This design was run with a modified .lib file in place of the original IHP SG13G2 PDK's. Gate delays, capacitances and power were changed (see the excerpt below), so these are not the results of the original IHP SG13G2. The PDK's .lef, .gds and wire RC files are unchanged.

File: src/rtl/prod_accum_19s.sv
// Block accumulator for signed multiplier products. Each accepted add saturates
// to OUT_W bits, and one sum_valid pulse presents the block total.
module prod_accum_19s #(
  parameter int IN_W  = 19,
  parameter int OUT_W = 24,
  parameter int CNT_W = 8
) (
  input  logic             clk,
  input  logic             reset,
  input  logic             start,
  input  logic [CNT_W-1:0] blk_len,
  input  logic             prod_valid,
  input  logic [IN_W-1:0]  product,
  output logic             busy,
  output logic             sum_valid,
  output logic [OUT_W-1:0] sum_out,
  output logic             overflow
);

  typedef enum logic [1:0] {
    ST_IDLE = 2'd0,
    ST_ACC  = 2'd1,
    ST_DONE = 2'd2
  } state_t;

  localparam logic [CNT_W-1:0] CNT_ONE  = CNT_W'(1);
  localparam logic [CNT_W-1:0] CNT_ZERO = {CNT_W{1'b0}};
  localparam logic [OUT_W-1:0] ACC_ZERO = {OUT_W{1'b0}};

  // Saturating add. The MSB of the result flags a clamp, and the low OUT_W bits
  // hold the clamped sum. The extra guard bit makes overflow visible as a
  // disagreement between the top two bits.
  function automatic logic [OUT_W:0] sat_add(input logic [OUT_W-1:0] a,
                                             input logic [IN_W-1:0]  p);
    logic [OUT_W:0] wide;
    logic [OUT_W:0] res;
    wide = {a[OUT_W-1], a} + {{(OUT_W+1-IN_W){p[IN_W-1]}}, p};
    if (wide[OUT_W] != wide[OUT_W-1]) begin
      if (wide[OUT_W]) begin
        res = {1'b1, 1'b1, {(OUT_W-1){1'b0}}};
      end else begin
        res = {1'b1, 1'b0, {(OUT_W-1){1'b1}}};
      end
    end else begin
      res = {1'b0, wide[OUT_W-1:0]};
    end
    return res;
  endfunction

  state_t           state_r, state_nxt_s;
  logic [OUT_W-1:0] acc_r, acc_nxt_s;
  logic [CNT_W-1:0] cnt_r, cnt_nxt_s;
  logic             ovf_r, ovf_nxt_s;
  logic [OUT_W:0]   add_s;
  logic             start_acc_s;
  logic             done_entry_s;
  logic             busy_r, valid_r, ovfo_r;
  logic [OUT_W-1:0] sum_r;

  // Next-state and accumulator datapath decode
  always_comb begin
    state_nxt_s = state_r;
    acc_nxt_s   = acc_r;
    cnt_nxt_s   = cnt_r;
    ovf_nxt_s   = ovf_r;
    start_acc_s = 1'b0;
    add_s       = sat_add(acc_r, product);
    case (state_r)
      ST_IDLE: begin
        if (start) begin
          start_acc_s = 1'b1;
          acc_nxt_s   = ACC_ZERO;
          ovf_nxt_s   = 1'b0;
          cnt_nxt_s   = blk_len;
          if (blk_len == CNT_ZERO) begin
            state_nxt_s = ST_DONE;
          end else begin
            state_nxt_s = ST_ACC;
          end
        end else begin
          state_nxt_s = ST_IDLE;
        end
      end
      ST_ACC: begin
        if (prod_valid) begin
          acc_nxt_s = add_s[OUT_W-1:0];
          ovf_nxt_s = ovf_r | add_s[OUT_W];
          cnt_nxt_s = cnt_r - CNT_ONE;
          if (cnt_r == CNT_ONE) begin
            state_nxt_s = ST_DONE;
          end else begin
            state_nxt_s = ST_ACC;
          end
        end else begin
          state_nxt_s = ST_ACC;
        end
      end
      ST_DONE: begin
        state_nxt_s = ST_IDLE;
      end
      default: begin
        state_nxt_s = ST_IDLE;
      end
    endcase
  end

  // DONE is always left after one cycle, so any transition into DONE is an entry
  assign done_entry_s = (state_nxt_s == ST_DONE);

  // FSM state and accumulator registers
  always_ff @(posedge clk) begin
    if (reset) begin
      state_r <= ST_IDLE;
      acc_r   <= ACC_ZERO;
      cnt_r   <= CNT_ZERO;
      ovf_r   <= 1'b0;
    end else begin
      state_r <= state_nxt_s;
      acc_r   <= acc_nxt_s;
      cnt_r   <= cnt_nxt_s;
      ovf_r   <= ovf_nxt_s;
    end
  end

  // Registered outputs. The total and the sticky flag are captured on DONE
  // entry, so they are already final during the sum_valid cycle.
  always_ff @(posedge clk) begin
    if (reset) begin
      busy_r  <= 1'b0;
      valid_r <= 1'b0;
      sum_r   <= ACC_ZERO;
      ovfo_r  <= 1'b0;
    end else begin
      busy_r  <= (state_nxt_s != ST_IDLE);
      valid_r <= done_entry_s;
      if (done_entry_s) begin
        sum_r  <= acc_nxt_s;
        ovfo_r <= ovf_nxt_s;
      end else if (start_acc_s) begin
        sum_r  <= ACC_ZERO;
        ovfo_r <= 1'b0;
      end else begin
        sum_r  <= sum_r;
        ovfo_r <= ovfo_r;
      end
    end
  end

  assign busy      = busy_r;
  assign sum_valid = valid_r;
  assign sum_out   = sum_r;
  assign overflow  = ovfo_r;

endmodule

File: config.mk
export PLATFORM = ihp-sg13g2
export DESIGN_NAME = prod_accum_19s
export DESIGN_NICKNAME = d
export VERILOG_FILES = /design/src/rtl/prod_accum_19s.sv
export SDC_FILE = /design/constraint.sdc
export NUM_CORES = 1
export LEC_CHECK = 0
export ABC_AREA = 1
export BUFFER_PORTS_ARGS = -buffer_cell sg13g2_buf_2
export CORE_UTILIZATION = 33
export CTS_CLUSTER_SIZE = 5
export DETAILED_ROUTE_END_ITERATION = 16
export LIB_FILES = /design/modified/sg13g2_stdcell_typ_1p20V_25C.lib
export PLACE_DENSITY = 0.54
export SETUP_SLACK_MARGIN = 0.02
export SYNTH_ARGS = -nofsm -noshare
export SYNTH_HDL_FRONTEND = slang
export SYNTH_SLANG_ARGS = --single-unit
File: constraint.sdc
create_clock -name clk -period 4 [get_ports clk]
set_clock_uncertainty 0.15 [all_clocks]
set_input_delay 1.2 -clock clk [delete_from_list [all_inputs] [get_ports clk]]
set_output_delay 1.2 -clock clk [all_outputs]
set_load 0.005 [all_outputs]
File: ihp-sg13g2_excerpts/config.mk
# Excerpt of ihp-sg13g2/config.mk
# The design's config.mk overrides what is set with ?=.
export DONT_USE_CELLS += \
sg13g2_lgcp_1 \
sg13g2_sighold \
sg13g2_slgcp_1 \
sg13g2_dfrbp_2
export IO_PLACER_V ?= Metal2
export IO_PLACER_H ?= Metal3
export CORE_MARGIN ?= 17.5
export PLACE_DENSITY ?= 0.65
export MIN_ROUTING_LAYER    ?= Metal2
export MAX_ROUTING_LAYER    ?= Metal5
File: ihp-sg13g2_excerpts/tech.lef
# Excerpt of ihp-sg13g2/lef/sg13g2_tech.lef
LAYER Metal1
  TYPE ROUTING ;
  DIRECTION HORIZONTAL ;
  PITCH 0.42 ;
  WIDTH 0.16 ;
END Metal1
LAYER Metal2
  TYPE ROUTING ;
  DIRECTION VERTICAL ;
  PITCH 0.48 ;
  WIDTH 0.20 ;
END Metal2
LAYER Metal3
  TYPE ROUTING ;
  DIRECTION HORIZONTAL ;
  PITCH 0.42 ;
  WIDTH 0.20 ;
END Metal3
LAYER Metal4
  TYPE ROUTING ;
  DIRECTION VERTICAL ;
  PITCH 0.48 ;
  WIDTH 0.20 ;
END Metal4
LAYER Metal5
  TYPE ROUTING ;
  DIRECTION HORIZONTAL ;
  PITCH 0.42 ;
  WIDTH 0.20 ;
END Metal5
# Excerpt of ihp-sg13g2/lef/sg13g2_stdcell.lef
SITE CoreSite
  CLASS CORE ;
  SIZE 0.48 BY 3.78 ;
END CoreSite
File: ihp-sg13g2_excerpts/setRC.tcl
# Excerpt of ihp-sg13g2/setRC.tcl
# kohm/um and pF/um, for estimates until the routed wires are extracted.
set_layer_rc -layer Metal2 -resistance 2.53519E-03 -capacitance 1.69121E-04
set_layer_rc -layer Metal3 -resistance 1.54329E-03 -capacitance 1.82832E-04
set_layer_rc -layer Metal4 -resistance 6.31424E-04 -capacitance 1.66454E-04
set_layer_rc -layer Metal5 -resistance 6.84051E-04 -capacitance 8.57431E-05
set_wire_rc -signal -resistance 2.07259E-03 -capacitance 1.73072E-04
set_wire_rc -clock -resistance 2.48603E-03 -capacitance 1.44812E-04
File: ihp-sg13g2_excerpts/modified/cells.lib
/* Modified .lib (not the original IHP SG13G2 values) */
/* Excerpt of the modified library that the flow read. It holds, for a selection of cell families,
   the type with the most instances after synthesis of run 1. It also covers part of the worst setup
   path after synthesis of run 1. Delay tables are given for some arcs of that path, cut to the rows
   and columns near its slews and loads. Where several tables fit an arc's edges, the slowest sets
   its delay; tables that set no delay on this path are left out. The other tables are samples, cut
   to their first index points. Everything else is left out. */
/* /design/modified/sg13g2_stdcell_typ_1p20V_25C.lib (modified) */
library (sg13g2_stdcell_typ_1p20V_25C) {
  delay_model : table_lookup;
  capacitive_load_unit (1,pf);
  leakage_power_unit : "1pW";
  time_unit : "1ns";
  voltage_unit : "1V";
  nom_voltage : 1.2;
  power_lut_template (POWER_7x7ds1) {
    variable_1 : input_transition_time;
    variable_2 : total_output_net_capacitance;
  }
  lu_table_template (TIMING_DELAY_7x7ds1) {
    variable_1 : input_net_transition;
    variable_2 : total_output_net_capacitance;
  }
  power_lut_template (passive_POWER_7x1ds1) {
    variable_1 : input_transition_time;
  }
  cell (sg13g2_a21oi_1) {
    area : 9.072;
    cell_leakage_power : 273.6;
    pin (Y) {
      direction : "output";
      function : "!((A1*A2)+B1)";
      max_capacitance : 0.3;
      timing () {
        related_pin : "A1";
        timing_sense : negative_unate;
        timing_type : combinational;
        cell_rise (TIMING_DELAY_7x7ds1) {
          index_1 ("0.0186, 0.0966, 0.174");
          index_2 ("0.001, 0.0234");
          values ( \
            "0.0675507, 0.257332", \
            "0.104613, 0.304073", \
            "0.124901, 0.343371" \
          );
        }
      }
      internal_power () {
        related_pin : "B1";
        rise_power (POWER_7x7ds1) {
          index_1 ("0.0186, 0.0966");
          index_2 ("0.001, 0.0234, 0.039");
          values ( \
            "0.00280007, 0.00335874, 0.00330721", \
            "0.00272585, 0.00304801, 0.00310798" \
          );
        }
      }
    }
    pin (A1) {
      direction : "input";
      capacitance : 0.00265225;
      rise_capacitance : 0.00262761;
      fall_capacitance : 0.00267689;
    }
    pin (A2) {
      direction : "input";
      capacitance : 0.00268355;
      rise_capacitance : 0.00272432;
      fall_capacitance : 0.00264278;
    }
    pin (B1) {
      direction : "input";
      capacitance : 0.0025329;
      rise_capacitance : 0.00259494;
      fall_capacitance : 0.00247086;
    }
  }
  cell (sg13g2_and2_1) {
    area : 9.072;
    cell_leakage_power : 360.538;
    pin (X) {
      direction : "output";
      function : "(A*B)";
      max_capacitance : 0.3;
      timing () {
        related_pin : "A";
        timing_sense : positive_unate;
        timing_type : combinational;
        cell_rise (TIMING_DELAY_7x7ds1) {
          index_1 ("0.0186, 0.0966, 0.174");
          index_2 ("0.001, 0.0234");
          values ( \
            "0.0596677, 0.121574", \
            "0.0886385, 0.151421", \
            "0.10765, 0.171176" \
          );
        }
      }
    }
    pin (A) {
      direction : "input";
      capacitance : 0.00261884;
      rise_capacitance : 0.0026207;
      fall_capacitance : 0.00261696;
    }
    pin (B) {
      direction : "input";
      capacitance : 0.0026122;
      rise_capacitance : 0.00266718;
      fall_capacitance : 0.00255722;
    }
  }
  cell (sg13g2_buf_8) {
    area : 23.5872;
    cell_leakage_power : 1177.57;
    pin (X) {
      direction : "output";
      function : "A";
      max_capacitance : 2.4;
      timing () {
        related_pin : "A";
        timing_sense : positive_unate;
        timing_type : combinational;
        cell_rise (TIMING_DELAY_7x7ds1) {
          index_1 ("0.0186, 0.0966, 0.174");
          index_2 ("0.001, 0.1872");
          values ( \
            "0.0776599, 0.178908", \
            "0.130213, 0.233096", \
            "0.164404, 0.270016" \
          );
        }
      }
    }
    pin (A) {
      direction : "input";
      capacitance : 0.0077092;
      rise_capacitance : 0.00783797;
      fall_capacitance : 0.00758045;
    }
  }
  cell (sg13g2_dfrbpq_1) {
    area : 48.9888;
    cell_leakage_power : 1419.23;
    pin (Q) {
      direction : "output";
      function : "IQ";
      max_capacitance : 0.3;
      timing () {
        related_pin : "CLK";
        timing_sense : non_unate;
        timing_type : rising_edge;
        cell_rise (TIMING_DELAY_7x7ds1) {
          index_1 ("0.0186, 0.0966");
          index_2 ("0.001, 0.0234");
          values ( \
            "0.139118, 0.197185", \
            "0.172556, 0.231135" \
          );
        }
      }
    }
    pin (CLK) {
      direction : "input";
      capacitance : 0.00274198;
      rise_capacitance : 0.00293966;
      fall_capacitance : 0.00251136;
      internal_power () {
        rise_power (passive_POWER_7x1ds1) {
          index_1 ("0.0186, 0.0966");
          values ( \
            "0.0141399, 0.0136454" \
          );
        }
      }
    }
    pin (D) {
      direction : "input";
      capacitance : 0.00140542;
      rise_capacitance : 0.00139543;
      fall_capacitance : 0.00141542;
    }
    pin (RESET_B) {
      direction : "input";
      capacitance : 0.00503579;
      rise_capacitance : 0.00504562;
      fall_capacitance : 0.0050276;
    }
    ff (IQ,IQN) {
      clear : "RESET_B'";
      clocked_on : "CLK";
      next_state : "D";
    }
  }
  cell (sg13g2_inv_1) {
    area : 5.4432;
    cell_leakage_power : 88.8345;
    pin (Y) {
      direction : "output";
      function : "!(A)";
      max_capacitance : 0.3;
      timing () {
        related_pin : "A";
        timing_sense : negative_unate;
        timing_type : combinational;
        cell_rise (TIMING_DELAY_7x7ds1) {
          index_1 ("0.0186, 0.0966, 0.174");
          index_2 ("0.001, 0.0234");
          values ( \
            "0.0217986, 0.0899907", \
            "0.0422234, 0.135022", \
            "0.0524269, 0.170692" \
          );
        }
      }
    }
    pin (A) {
      direction : "input";
      capacitance : 0.00229396;
      rise_capacitance : 0.00233536;
      fall_capacitance : 0.00225257;
    }
  }
  cell (sg13g2_nand2_1) {
    area : 7.2576;
    cell_leakage_power : 126.743;
    pin (Y) {
      direction : "output";
      function : "!(A*B)";
      max_capacitance : 0.3;
    }
    pin (A) {
      direction : "input";
      capacitance : 0.0024819;
      rise_capacitance : 0.00251777;
      fall_capacitance : 0.00244603;
    }
    pin (B) {
      direction : "input";
      capacitance : 0.00256118;
      rise_capacitance : 0.00266259;
      fall_capacitance : 0.00245977;
    }
  }
  cell (sg13g2_nand2_2) {
    area : 10.8864;
    pin (Y) {
      direction : "output";
      function : "!(A*B)";
      max_capacitance : 0.6;
      timing () {
        related_pin : "A";
        timing_sense : negative_unate;
        timing_type : combinational;
        cell_rise (TIMING_DELAY_7x7ds1) {
          index_1 ("0.0186, 0.0966");
          index_2 ("0.001, 0.0468, 0.078");
          values ( \
            "0.027396, 0.116169, 0.174288", \
            "0.0522223, 0.173332, 0.233468" \
          );
        }
      }
    }
    pin (A) {
      direction : "input";
      capacitance : 0.00480879;
      rise_capacitance : 0.00488843;
      fall_capacitance : 0.00472917;
    }
    pin (B) {
      direction : "input";
      capacitance : 0.00491329;
      rise_capacitance : 0.00511899;
      fall_capacitance : 0.0047076;
    }
  }
  cell (sg13g2_nor2_1) {
    area : 7.2576;
    cell_leakage_power : 106.142;
    pin (Y) {
      direction : "output";
      function : "!(A+B)";
      max_capacitance : 0.3;
      internal_power () {
        related_pin : "B";
        rise_power (POWER_7x7ds1) {
          index_1 ("0.0186, 0.0966");
          index_2 ("0.001, 0.0234");
          values ( \
            "0.0023832, 0.00282896", \
            "0.0022942, 0.00255872" \
          );
        }
      }
    }
    pin (A) {
      direction : "input";
      capacitance : 0.00228051;
      rise_capacitance : 0.00225914;
      fall_capacitance : 0.00230189;
    }
    pin (B) {
      direction : "input";
      capacitance : 0.00218929;
      rise_capacitance : 0.00224458;
      fall_capacitance : 0.00213401;
    }
  }
  cell (sg13g2_nor2b_2) {
    area : 12.7008;
    pin (Y) {
      direction : "output";
      function : "!(A+!B_N)";
      max_capacitance : 0.6;
      timing () {
        related_pin : "A";
        timing_sense : negative_unate;
        timing_type : combinational;
        cell_rise (TIMING_DELAY_7x7ds1) {
          index_1 ("0.0186, 0.0966");
          index_2 ("0.001, 0.0468, 0.078");
          values ( \
            "0.0384024, 0.208648, 0.321365", \
            "0.0641316, 0.252804, 0.365696" \
          );
        }
        cell_fall (TIMING_DELAY_7x7ds1) {
          index_1 ("0.0186, 0.0966, 0.174");
          index_2 ("0.001, 0.0468");
          values ( \
            "0.0250652, 0.0952649", \
            "0.0491194, 0.153015", \
            "0.0617766, 0.196444" \
          );
        }
      }
    }
    pin (A) {
      direction : "input";
      capacitance : 0.00425374;
      rise_capacitance : 0.00437098;
      fall_capacitance : 0.0041365;
    }
    pin (B_N) {
      direction : "input";
      capacitance : 0.00201035;
      rise_capacitance : 0.00204376;
      fall_capacitance : 0.00197694;
    }
  }
  cell (sg13g2_nor3_2) {
    area : 16.3296;
    pin (Y) {
      direction : "output";
      function : "!(A+B+C)";
      max_capacitance : 0.6;
      timing () {
        related_pin : "C";
        timing_sense : negative_unate;
        timing_type : combinational;
        cell_fall (TIMING_DELAY_7x7ds1) {
          index_1 ("0.0186, 0.0966");
          index_2 ("0.001, 0.0468");
          values ( \
            "0.0273947, 0.0937985", \
            "0.0542381, 0.151826" \
          );
        }
      }
    }
    pin (A) {
      direction : "input";
      capacitance : 0.00431977;
      rise_capacitance : 0.00427043;
      fall_capacitance : 0.0043691;
    }
    pin (B) {
      direction : "input";
      capacitance : 0.00431385;
      rise_capacitance : 0.00431261;
      fall_capacitance : 0.00431508;
    }
    pin (C) {
      direction : "input";
      capacitance : 0.00417889;
      rise_capacitance : 0.00430736;
      fall_capacitance : 0.0040504;
    }
  }
  cell (sg13g2_o21ai_1) {
    area : 9.072;
    cell_leakage_power : 286.206;
    pin (Y) {
      direction : "output";
      function : "!((A1+A2)*B1)";
      max_capacitance : 0.3;
      timing () {
        related_pin : "A1";
        timing_sense : negative_unate;
        timing_type : combinational;
        cell_rise (TIMING_DELAY_7x7ds1) {
          index_1 ("0.0186, 0.0966, 0.174");
          index_2 ("0.001, 0.0234, 0.039");
          values ( \
            "0.0955833, 0.319787, 0.473307", \
            "0.136348, 0.366126, 0.520051", \
            "0.162854, 0.405784, 0.560273" \
          );
        }
      }
    }
    pin (A1) {
      direction : "input";
      capacitance : 0.00279839;
      rise_capacitance : 0.00287527;
      fall_capacitance : 0.0027215;
    }
    pin (A2) {
      direction : "input";
      capacitance : 0.0027727;
      rise_capacitance : 0.00292786;
      fall_capacitance : 0.00261754;
    }
    pin (B1) {
      direction : "input";
      capacitance : 0.00266399;
      rise_capacitance : 0.00273868;
      fall_capacitance : 0.0025893;
    }
  }
  cell (sg13g2_or2_1) {
    area : 9.072;
    cell_leakage_power : 320.557;
    pin (X) {
      direction : "output";
      function : "(A+B)";
      max_capacitance : 0.3;
      timing () {
        related_pin : "B";
        timing_sense : positive_unate;
        timing_type : combinational;
        cell_rise (TIMING_DELAY_7x7ds1) {
          index_1 ("0.0186, 0.0966, 0.174");
          index_2 ("0.001, 0.0234");
          values ( \
            "0.0407087, 0.0918965", \
            "0.0673644, 0.119096", \
            "0.0840785, 0.136467" \
          );
        }
      }
    }
    pin (A) {
      direction : "input";
      capacitance : 0.00227125;
      rise_capacitance : 0.00226256;
      fall_capacitance : 0.00227993;
    }
    pin (B) {
      direction : "input";
      capacitance : 0.00211335;
      rise_capacitance : 0.00216104;
      fall_capacitance : 0.00206565;
    }
  }
  cell (sg13g2_tiehi) {
    area : 7.2576;
    cell_leakage_power : 88.2605;
    pin (L_HI) {
      direction : "output";
      function : "1";
    }
  }
  cell (sg13g2_xnor2_1) {
    area : 14.5152;
    cell_leakage_power : 479.127;
    pin (Y) {
      direction : "output";
      function : "!(A^B)";
      max_capacitance : 0.3;
      timing () {
        related_pin : "A";
        timing_sense : positive_unate;
        timing_type : combinational;
        when : "B";
        cell_fall (TIMING_DELAY_7x7ds1) {
          index_1 ("0.0186, 0.0966");
          index_2 ("0.001, 0.0234");
          values ( \
            "0.071193, 0.16795", \
            "0.106734, 0.203694" \
          );
        }
      }
    }
    pin (A) {
      direction : "input";
      capacitance : 0.00449743;
      rise_capacitance : 0.00452398;
      fall_capacitance : 0.00447088;
    }
    pin (B) {
      direction : "input";
      capacitance : 0.00407065;
      rise_capacitance : 0.00408769;
      fall_capacitance : 0.00405361;
    }
  }
}
# results with the modified .lib
* Use of the excerpt's cells after synthesis of run 1
Instances and area:
- nor2_1 | number 84, total area 609.6 µm²
- nor2b_2 | number 63, total area 800.2 µm²
- dfrbpq_1 | number 61, total area 2988.3 µm²
- inv_1 | number 50, total area 272.2 µm²
- nand2_1 | number 44, total area 319.3 µm²
- a21oi_1 | number 40, total area 362.9 µm²
- and2_1 | number 31, total area 281.2 µm²
- o21ai_1 | number 31, total area 281.2 µm²
- or2_1 | number 20, total area 181.4 µm²
- xnor2_1 | number 19, total area 275.8 µm²
- nor3_2 | number 14, total area 228.6 µm²
- buf_8 | number 11, total area 259.5 µm²
- nand2_2 | number 7, total area 76.2 µm²
- tiehi | number 1, total area 7.3 µm²
- other types (20) | number 135, total area 1474.8 µm²
- all cells | number 611, total area 8418.5 µm²

* Cell delays on the worst setup path before layout of run 1
No wires, ideal clock.
Start of the path: path type input-to-reg, arrival at the input port 1.2000 ns
Arc by arc:
- xnor2_1 | arc A to Y, edge in and out fall to fall, input slew 0.0000 ns, output load 0.0082 pF, arc delay 0.0936 ns
- nor2_2 | arc B to Y, edge in and out fall to rise, input slew 0.0683 ns, output load 0.0066 pF, arc delay 0.0790 ns
- nor3_2 | arc C to Y, edge in and out rise to fall, input slew 0.0671 ns, output load 0.0062 pF, arc delay 0.0538 ns
- nor3_2 | arc C to Y, edge in and out fall to rise, input slew 0.0359 ns, output load 0.0087 pF, arc delay 0.1080 ns
- nor2b_2 | arc A to Y, edge in and out rise to fall, input slew 0.1155 ns, output load 0.0067 pF, arc delay 0.0660 ns
- nor3_2 | arc C to Y, edge in and out fall to rise, input slew 0.0444 ns, output load 0.0063 pF, arc delay 0.0979 ns
- nor2b_2 | arc A to Y, edge in and out rise to fall, input slew 0.0997 ns, output load 0.0067 pF, arc delay 0.0626 ns
- nor3_2 | arc C to Y, edge in and out fall to rise, input slew 0.0413 ns, output load 0.0063 pF, arc delay 0.0967 ns
- nor2b_2 | arc A to Y, edge in and out rise to fall, input slew 0.0988 ns, output load 0.0062 pF, arc delay 0.0613 ns
- nor3_2 | arc C to Y, edge in and out fall to rise, input slew 0.0402 ns, output load 0.0044 pF, arc delay 0.0852 ns
- nor2b_2 | arc A to Y, edge in and out rise to fall, input slew 0.0853 ns, output load 0.0082 pF, arc delay 0.0612 ns
- nor2b_2 | arc A to Y, edge in and out fall to rise, input slew 0.0410 ns, output load 0.0044 pF, arc delay 0.0587 ns
- (+5 left out)
- nor3_2 | arc C to Y, edge in and out fall to rise, input slew 0.0402 ns, output load 0.0044 pF, arc delay 0.0851 ns
- nor2b_2 | arc A to Y, edge in and out rise to fall, input slew 0.0855 ns, output load 0.0081 pF, arc delay 0.0611 ns
- nor3_2 | arc C to Y, edge in and out fall to rise, input slew 0.0409 ns, output load 0.0066 pF, arc delay 0.0982 ns
- nor2b_2 | arc A to Y, edge in and out rise to fall, input slew 0.1009 ns, output load 0.0062 pF, arc delay 0.0618 ns
- or3_1 | arc C to X, edge in and out fall to fall, input slew 0.0407 ns, output load 0.0067 pF, arc delay 0.1091 ns
- nand2_2 | arc A to Y, edge in and out fall to rise, input slew 0.0355 ns, output load 0.0302 pF, arc delay 0.0939 ns
- buf_8 | arc A to X, edge in and out rise to rise, input slew 0.1020 ns, output load 0.0432 pF, arc delay 0.1559 ns
- nor2_2 | arc A to Y, edge in and out rise to fall, input slew 0.0530 ns, output load 0.0041 pF, arc delay 0.0495 ns
- nor2b_2 | arc A to Y, edge in and out fall to rise, input slew 0.0316 ns, output load 0.0044 pF, arc delay 0.0554 ns
- nor2b_2 | arc A to Y, edge in and out rise to fall, input slew 0.0482 ns, output load 0.0063 pF, arc delay 0.0437 ns
- nor2b_2 | arc A to Y, edge in and out fall to rise, input slew 0.0353 ns, output load 0.0022 pF, arc delay 0.0483 ns
- or2_1 | arc B to X, edge in and out rise to rise, input slew 0.0381 ns, output load 0.0014 pF, arc delay 0.0483 ns
At the end point: arrival 3.3417 ns, required time 3.7490 ns, setup slack 0.4073 ns

# results with the modified .lib
==> qor.txt, run 1 <==
Yosys top cell area share: 0.3550
Drt total wl: 15.72 mm
Die Wd: 194.7 um
Setup crit start: product[1]
Hold Crit Start: sum_out[7]$_SDFFE_PP0P_
H-tree Lvls: 4
Final TNS setup: 0 ns
N_taps: 0
Startpoint Class: input port
Die area: 37920 sq um
WP buf/inv: 2
Worst setup margin: 0.3582 ns
Run status: finished with violations
Core ar.: 24700 sq um
Nets: 782
CTS Buf Count: 17
1st-pass router iterations: 4
Fin crit period: 3.642 ns
Filler cells: 1611
Fin crit share: 0.9104
Clock Sinks: 61
Synth area leaders: dfrbpq_1 35%, nor2b_2 9.5%, nor2_1 7.2%
Postcts setup bufs: 0
Syn. warnings: 1
Port Buffer Count: 57
Wire per inst: 20.91 um
Crit path top cell by count: nor2b_2
WP data arrival: 3.77 ns
CTS tree: built
Power Total: 2.701 mW
Site Rows: 41
Unrepaired setup endpoints after global routing: false
Post-synth top area cell: dfrbpq_1
Metal4 usage: 0
GRT overflow: 0
GR Util All Layers: 0.05808
Metal3 usage: 0.09038
Leakage dissipation: 1519 nW
Failing checks: max-fanout violations
Pint: 2.348 mW
FF+latch count, synth: 61
CP endpoint kind: flop
CP max stage cell: buf_2
Fraction of layout cells with a size suffix above 1: 0.2979
ANT nets after route: 0
DR DRC count: 0
Vias in the first global route: 4033
Vias/cell: 5.117
Largest net degree at the start of global routing: 17
# setup viols final: 0
Worst skew pair latency: 0.42 ns
Via Count: 3848
WS Path Type: input port to flop
Final Wtd Congestion: 0.4908
Hold Fails Final Rpt: 0
Seq/Total Area, Yosys: 0.3550
DR iter-0 viols: 197
Max IR drop VDD: 7.249 mV
Max clock buf depth: 2
PD cells: 268.7 nW/um^2
Synth unique cells: 34
Netlist Area Pre-Place: 8419 sq um
Die height: 194.7 um
Root buffer selected by CTS: buf_8
Post-DP HPWL: 12.54 mm
Max-fanout violation count: 1
Switch share: 0.1299
IO Pins: 58
Slew at the pin closest to its max-slew limit: 0.5519 ns
Global-route wire length before repair: 25.48 mm
GRT busiest layer: Metal2
Largest fanout on the critical path: 8
Initial antenna violation count: 0
Final hold slack: 0.1485 ns
Max incr delay on CP: 0.20 ns
Mapped Cells: 611
Min-Delay Path Class: flop to flop
Psw: 0.3509 mW
Worst-path clk slew: 0.04 ns
R2r startpoint: acc_r[1]$_SDFF_PP0_
Final Core Density: 0.4069
Main synth FF type: dfrbpq_1
Relative slew slack: 0.7799
Final Slew Violations: 0
CP Data Required Time: 4.13 ns
Ant diodes: 0
PostCTS Resize Cnt: 0
Seq pwr share: 0.408
Average cell area after synthesis: 13.78 sq um
Metal2 Track Usage GR: 0.1483
Initial Util: 0.3409
Post-Place Setup Slack: -0.08744 ns
Fmax: 274.6 MHz
Max Cap Viol: 0
Clock share of power: 0.501
Comb pwr share: 0.091
Hold_buf cts: 0
Area Growth Syn to Fin: 19.38%
CP top delay family: simple AND/OR/NAND/NOR gates
-- registers in the layout, indices dropped and copies added, names as in the netlist --
signal	count
overflow	1
sum_out	24
acc_r	24
cnt_r	8
state_r	2
busy	1
ovf_r	1
-- cell type report --
class,instances,area (sq um),area share
multi-input combinational,468,4650,0.4627
inverter,51,283.0,0.02816
clock buffer,20,792.9,0.07889
timing repair buffer,91,892.7,0.08882
sequential,61,2988,0.2973
tie,61,442.7,0.04405
-- logic make-up (layout without fill, tap and decap cells) --
| logic type | after synthesis | after routing | synth area share |
|---|---|---|---|
| AOI/OAI and AO/OA | 84 | 84 | 0.09523 |
| xor gates and xnor gates | 26 | 26 | 0.04483 |
| DFF | 61 | 61 | 0.3550 |
| buffers and inverters | 81 | 162 | 0.09181 |
| other | 1 | 61 | 0.0008621 |
| and+or+nand+nor | 358 | 358 | 0.4123 |
-- metrics by stage --
step	instances	cell area [sq um]
global route	752	10050
detailed placement	732	9257
finish	752	10050
global placement	732	9257
CTS	752	10050
floorplan	671	8854
-- synth_stat cells (all sizes together), types with 7 or more instances --
library cell / count
buf: 29
nor2b: 80
o21ai: 31
or2: 20
xnor2: 19
inv: 51
a22oi: 8
nor3: 17
and2: 31
xor2: 7
nor2: 138
nand2: 51
dfrbpq: 61
nand2b: 13
a21oi: 41
-- power groups by stage --
stage | combinational [mW] | sequential (mW) | clock [mW]
2_1_floorplan | 0.200 | 1.11 | 0
3_3_place_gp | 0.242 | 1.12 | 0
3_5_place_dp | 0.245 | 1.12 | 0
4_1_cts | 0.246 | 1.10 | 1.37
5_1_grt | 0.273 | 1.10 | 1.41
6_report | 0.245 | 1.10 | 1.35
-- layer usage --
metal	up-vias	wire length (um)
Metal1	2175	-
Metal2	1640	8832
Metal3	33	6724
Metal4	0	165
Metal5	-	0
-- worst register-to-register path, delay by kind of cell (launching register included) --
| kind | cells | stage delay, ns |
|---|---|---|
| and+or+nand+nor | 26 | 2.08 |
| buffers and inverters | 1 | 0.20 |
| DFF | 1 | 0.18 |
| xor gates and xnor gates | 1 | 0.11 |
| AOI/OAI and AO/OA | 1 | 0.08 |
-- cells in the final DEF, fill, tap and decap left out, types with 31 or more instances in the layout --
cell type,instances
a21oi_1,40
and2_1,31
buf_2,59
nor2_2,54
dfrbpq_1,61
nand2_1,44
nor2b_2,63
inv_1,50
tiehi,61
nor2_1,84
o21ai_1,31
-- path summary, 6_finish.rpt --
| kind | end | slack (ns) | depth (start not counted) |
|---|---|---|---|
| setup / recovery | sum_out[4]$_SDFFE_PP0P_ | 0.36 | 30 |
| hold / removal | sum_out[7]$_SDFFE_PP0P_ | 0.15 | 2 |
| setup reg to reg | sum_out[4]$_SDFFE_PP0P_ | 1.05 | 29 |
| hold reg to reg | sum_out[7]$_SDFFE_PP0P_ | 0.15 | 2 |
Note: power is estimated with default switching activity, not from simulation.
==> run 2, diff against run 1 <==
--- a/config.mk
+++ b/config.mk
@@ -5,7 +5,6 @@
 export SDC_FILE = /design/constraint.sdc
 export NUM_CORES = 1
 export LEC_CHECK = 0
-export ABC_AREA = 1
 export BUFFER_PORTS_ARGS = -buffer_cell sg13g2_buf_2
 export CORE_UTILIZATION = 33
 export CTS_CLUSTER_SIZE = 5
# results with the modified .lib
==> run 2 against run 1 <==
  * Final cell count decreased by 7.0%
  * Utilization is 1.7 points lower
  * Highest routed layer is now Metal5
  * Critical endpoint is now acc_r[19]$_SDFF_PP0_
  * Wire length grew 15%
  * Combinational power shrank 16%
  * Sequential cell count unchanged
  * The run still ends with max-fanout violations unresolved
  * Register-to-register slack better by 0.06 ns
  * Die area shrank 3.2%
  * Fmax increased by 4.3%
  * Critical path type unchanged
  * Critical path depth fell by 18
  * Via count grew 9.6%
  * Total power down 1.7%
  * Non-clock buffer count is 8 higher
==> qor.txt, run 2 <==
Run status: finished with violations
Failing checks: max-fanout violations
Main synth FF type: dfrbpq_1
Max Cap Viol: 0
N_taps: 0
Seq/Total Area, Yosys: 0.3693
Most frequent cells in the layout: 78 x o21ai_1, 63 x nor2_1, 61 x dfrbpq_1, 61 x tiehi, 60 x nand2_1
Area Growth Syn to Fin: 16.59%
WL Metal3: 8.322 mm
Unrepaired setup endpoints after global routing: false
GRT overflow: 0
Max IR drop VDD: 13.18 mV
Final TNS setup: 0 ns
FF+latch count, synth: 61
Netlist Area Pre-Place: 8092 sq um
Worst skew pair latency: 0.41 ns
Worst reg-to-reg setup slack: 1.11 ns
Metal4 wire length: 397 um
Clock Sinks: 61
Fin crit share: 0.8732
Average cell area after synthesis: 14.00 sq um
Final hold slack: 0.1391 ns
CTS tree: built
Hold_buf cts: 0
Largest net degree at the start of global routing: 17
Top-count cell post-synth: o21ai_1
Worst-path clk slew: 0.04 ns
Synth area leaders: dfrbpq_1 37%, o21ai_1 8.7%, nor2_1 5.7%
GR Util All Layers: 0.06843
Drt total wl: 18.04 mm
WS Path Type: input port to flop
Post-Place Setup Slack: 0.1154 ns
Die height: 191.6 um
Global-route wire length before repair: 28.42 mm
Max clock buf depth: 2
Syn. warnings: 1
Leakage dissipation: 1536 nW
Fin crit period: 3.493 ns
PD cells: 281.4 nW/um^2
1st-pass router iterations: 4
Fmax: 286.3 MHz
Post-synth top area cell: dfrbpq_1
PostCTS Resize Cnt: 0
Synth unique cells: 36
Site Rows: 41
H-tree Lvls: 4
Worst setup margin: 0.5070 ns
Core ar.: 24180 sq um
Hold Crit Depth: 2
Final Slew Violations: 0
Relative slew slack: 0.7061
Leading cell type in the layout, fill and taps excluded: o21ai_1
Initial antenna violation count: 0
Slew at the pin closest to its max-slew limit: 0.7371 ns
WP data arrival: 3.64 ns
CP Data Required Time: 4.15 ns
Max-fanout violation count: 1
Reg2reg path depth: 12
Post-route insts no fill: 699
Yosys top cell area share: 0.3693
Final instance area: 9435 sq um
Root buffer selected by CTS: buf_8
Final Core Density: 0.3902
DP Area: 8642 sq um
Wire per inst: 25.81 um
Post-DP HPWL: 14.08 mm
Vias/cell: 6.036
Hold Fails Final Rpt: 0
Startpoint Class: input port
Nets: 729
Fraction of layout cells with a size suffix above 1: 0.1330
DR DRC count: 0
Via Count: 4219
Placed insts: 679
# setup viols final: 0
Die area: 36710 sq um
IO Pins: 58
Power Total: 2.655 mW
Port Buffer Count: 57
WL Metal2: 9.319 mm
Die Wd: 191.6 um
Top post-synthesis cells by count: 78 x o21ai_1, 63 x nor2_1, 61 x dfrbpq_1, 60 x nand2_1, 34 x a21oi_1
Min-Delay Path Class: flop to flop
Largest fanout on the critical path: 6
ANT nets after route: 0
Hold Crit Start: sum_out[16]$_SDFFE_PP0P_
Hold EP: sum_out[16]$_SDFFE_PP0P_
R2R Path End: acc_r[19]$_SDFF_PP0_
R2r startpoint: acc_r[6]$_SDFF_PP0_
Postcts setup bufs: 0
Initial Util: 0.3347
DR iter-0 viols: 199
Ant diodes: 0
CP endpoint kind: flop
CTS Buf Count: 17
Vias in the first global route: 4268
Final Wtd Congestion: 0.4987
Mapped Cells: 578
-- run 2: cell types whose count changed in the layout (fill, tap and decap cells not counted), sizes merged, moves of 8 or more --
cell,before,now
a221oi,3,22
a22oi,8,21
o21ai,31,78
nor2,138,66
nand3,2,18
buf,111,119
and2,31,8
inv,51,22
nand2,51,62
a21o,1,13
nor2b,80,9
-- run 2: power by group --
part / switching, mW / internal [mW] / total [mW]
registers: 0.0124 / 1.08 / 1.10
clock network: 0.222 / 1.13 / 1.35
logic: 0.108 / 0.0979 / 0.206
-- run 2: kinds of logic (layout without fill, tap and decap cells) --
kind of cell	Yosys count	count (layout)	synth area share
AOI/OAI and AO/OA	170	170	0.2172
muxes	5	5	0.01121
DFF	61	61	0.3693
other	1	61	0.0008969
buffers and inverters	80	141	0.1027
and+or+nand+nor	229	229	0.2413
xor gates and xnor gates	32	32	0.05740
-- run 2: layout make-up --
class	instances	area, sq um
inverter	22	119.8
fill	1567	14740
clock buffer	20	792.9
timing repair buffer	99	825.6
multi-input combinational	436	4266
tie	61	442.7
sequential	61	2988
-- run 2: critical path, cell delays in order --
cell and delay (ns):
buf_2 0.13, a22oi_1 0.20, a22oi_1 0.20, a221oi_1 0.26
nand2b_2 0.19, a221oi_1 0.39, buf_1 0.28, nor3_1 0.09
o21ai_1 0.16, a221oi_1 0.19, o21ai_1 0.19, nor2b_1 0.16
-- run 2: how the worst max path moves through the flow --
stage / start / end / slack (ns) / cells past startpoint
after floorplan: product[5] / sum_out[0]$_SDFFE_PP0P_ / 0.64 / 13
after global placement: product[5] / sum_out[22]$_SDFFE_PP0P_ / 0.18 / 11
after detailed placement: product[5] / sum_out[22]$_SDFFE_PP0P_ / 0.12 / 11
after CTS: product[4] / sum_out[22]$_SDFFE_PP0P_ / 0.56 / 11
after global routing: product[8] / acc_r[6]$_SDFF_PP0_ / 0.22 / 12
final: product[8] / acc_r[19]$_SDFF_PP0_ / 0.51 / 12
-- run 2: layer usage --
layer / part of all wire / up-vias / track usage
Metal4: 0.022 / 2 / 0
Metal1: - / 2231 / -
Metal2: 0.52 / 1909 / 0.1668
Metal5: 0.00017 / - / 0
Metal3: 0.46 / 77 / 0.1123
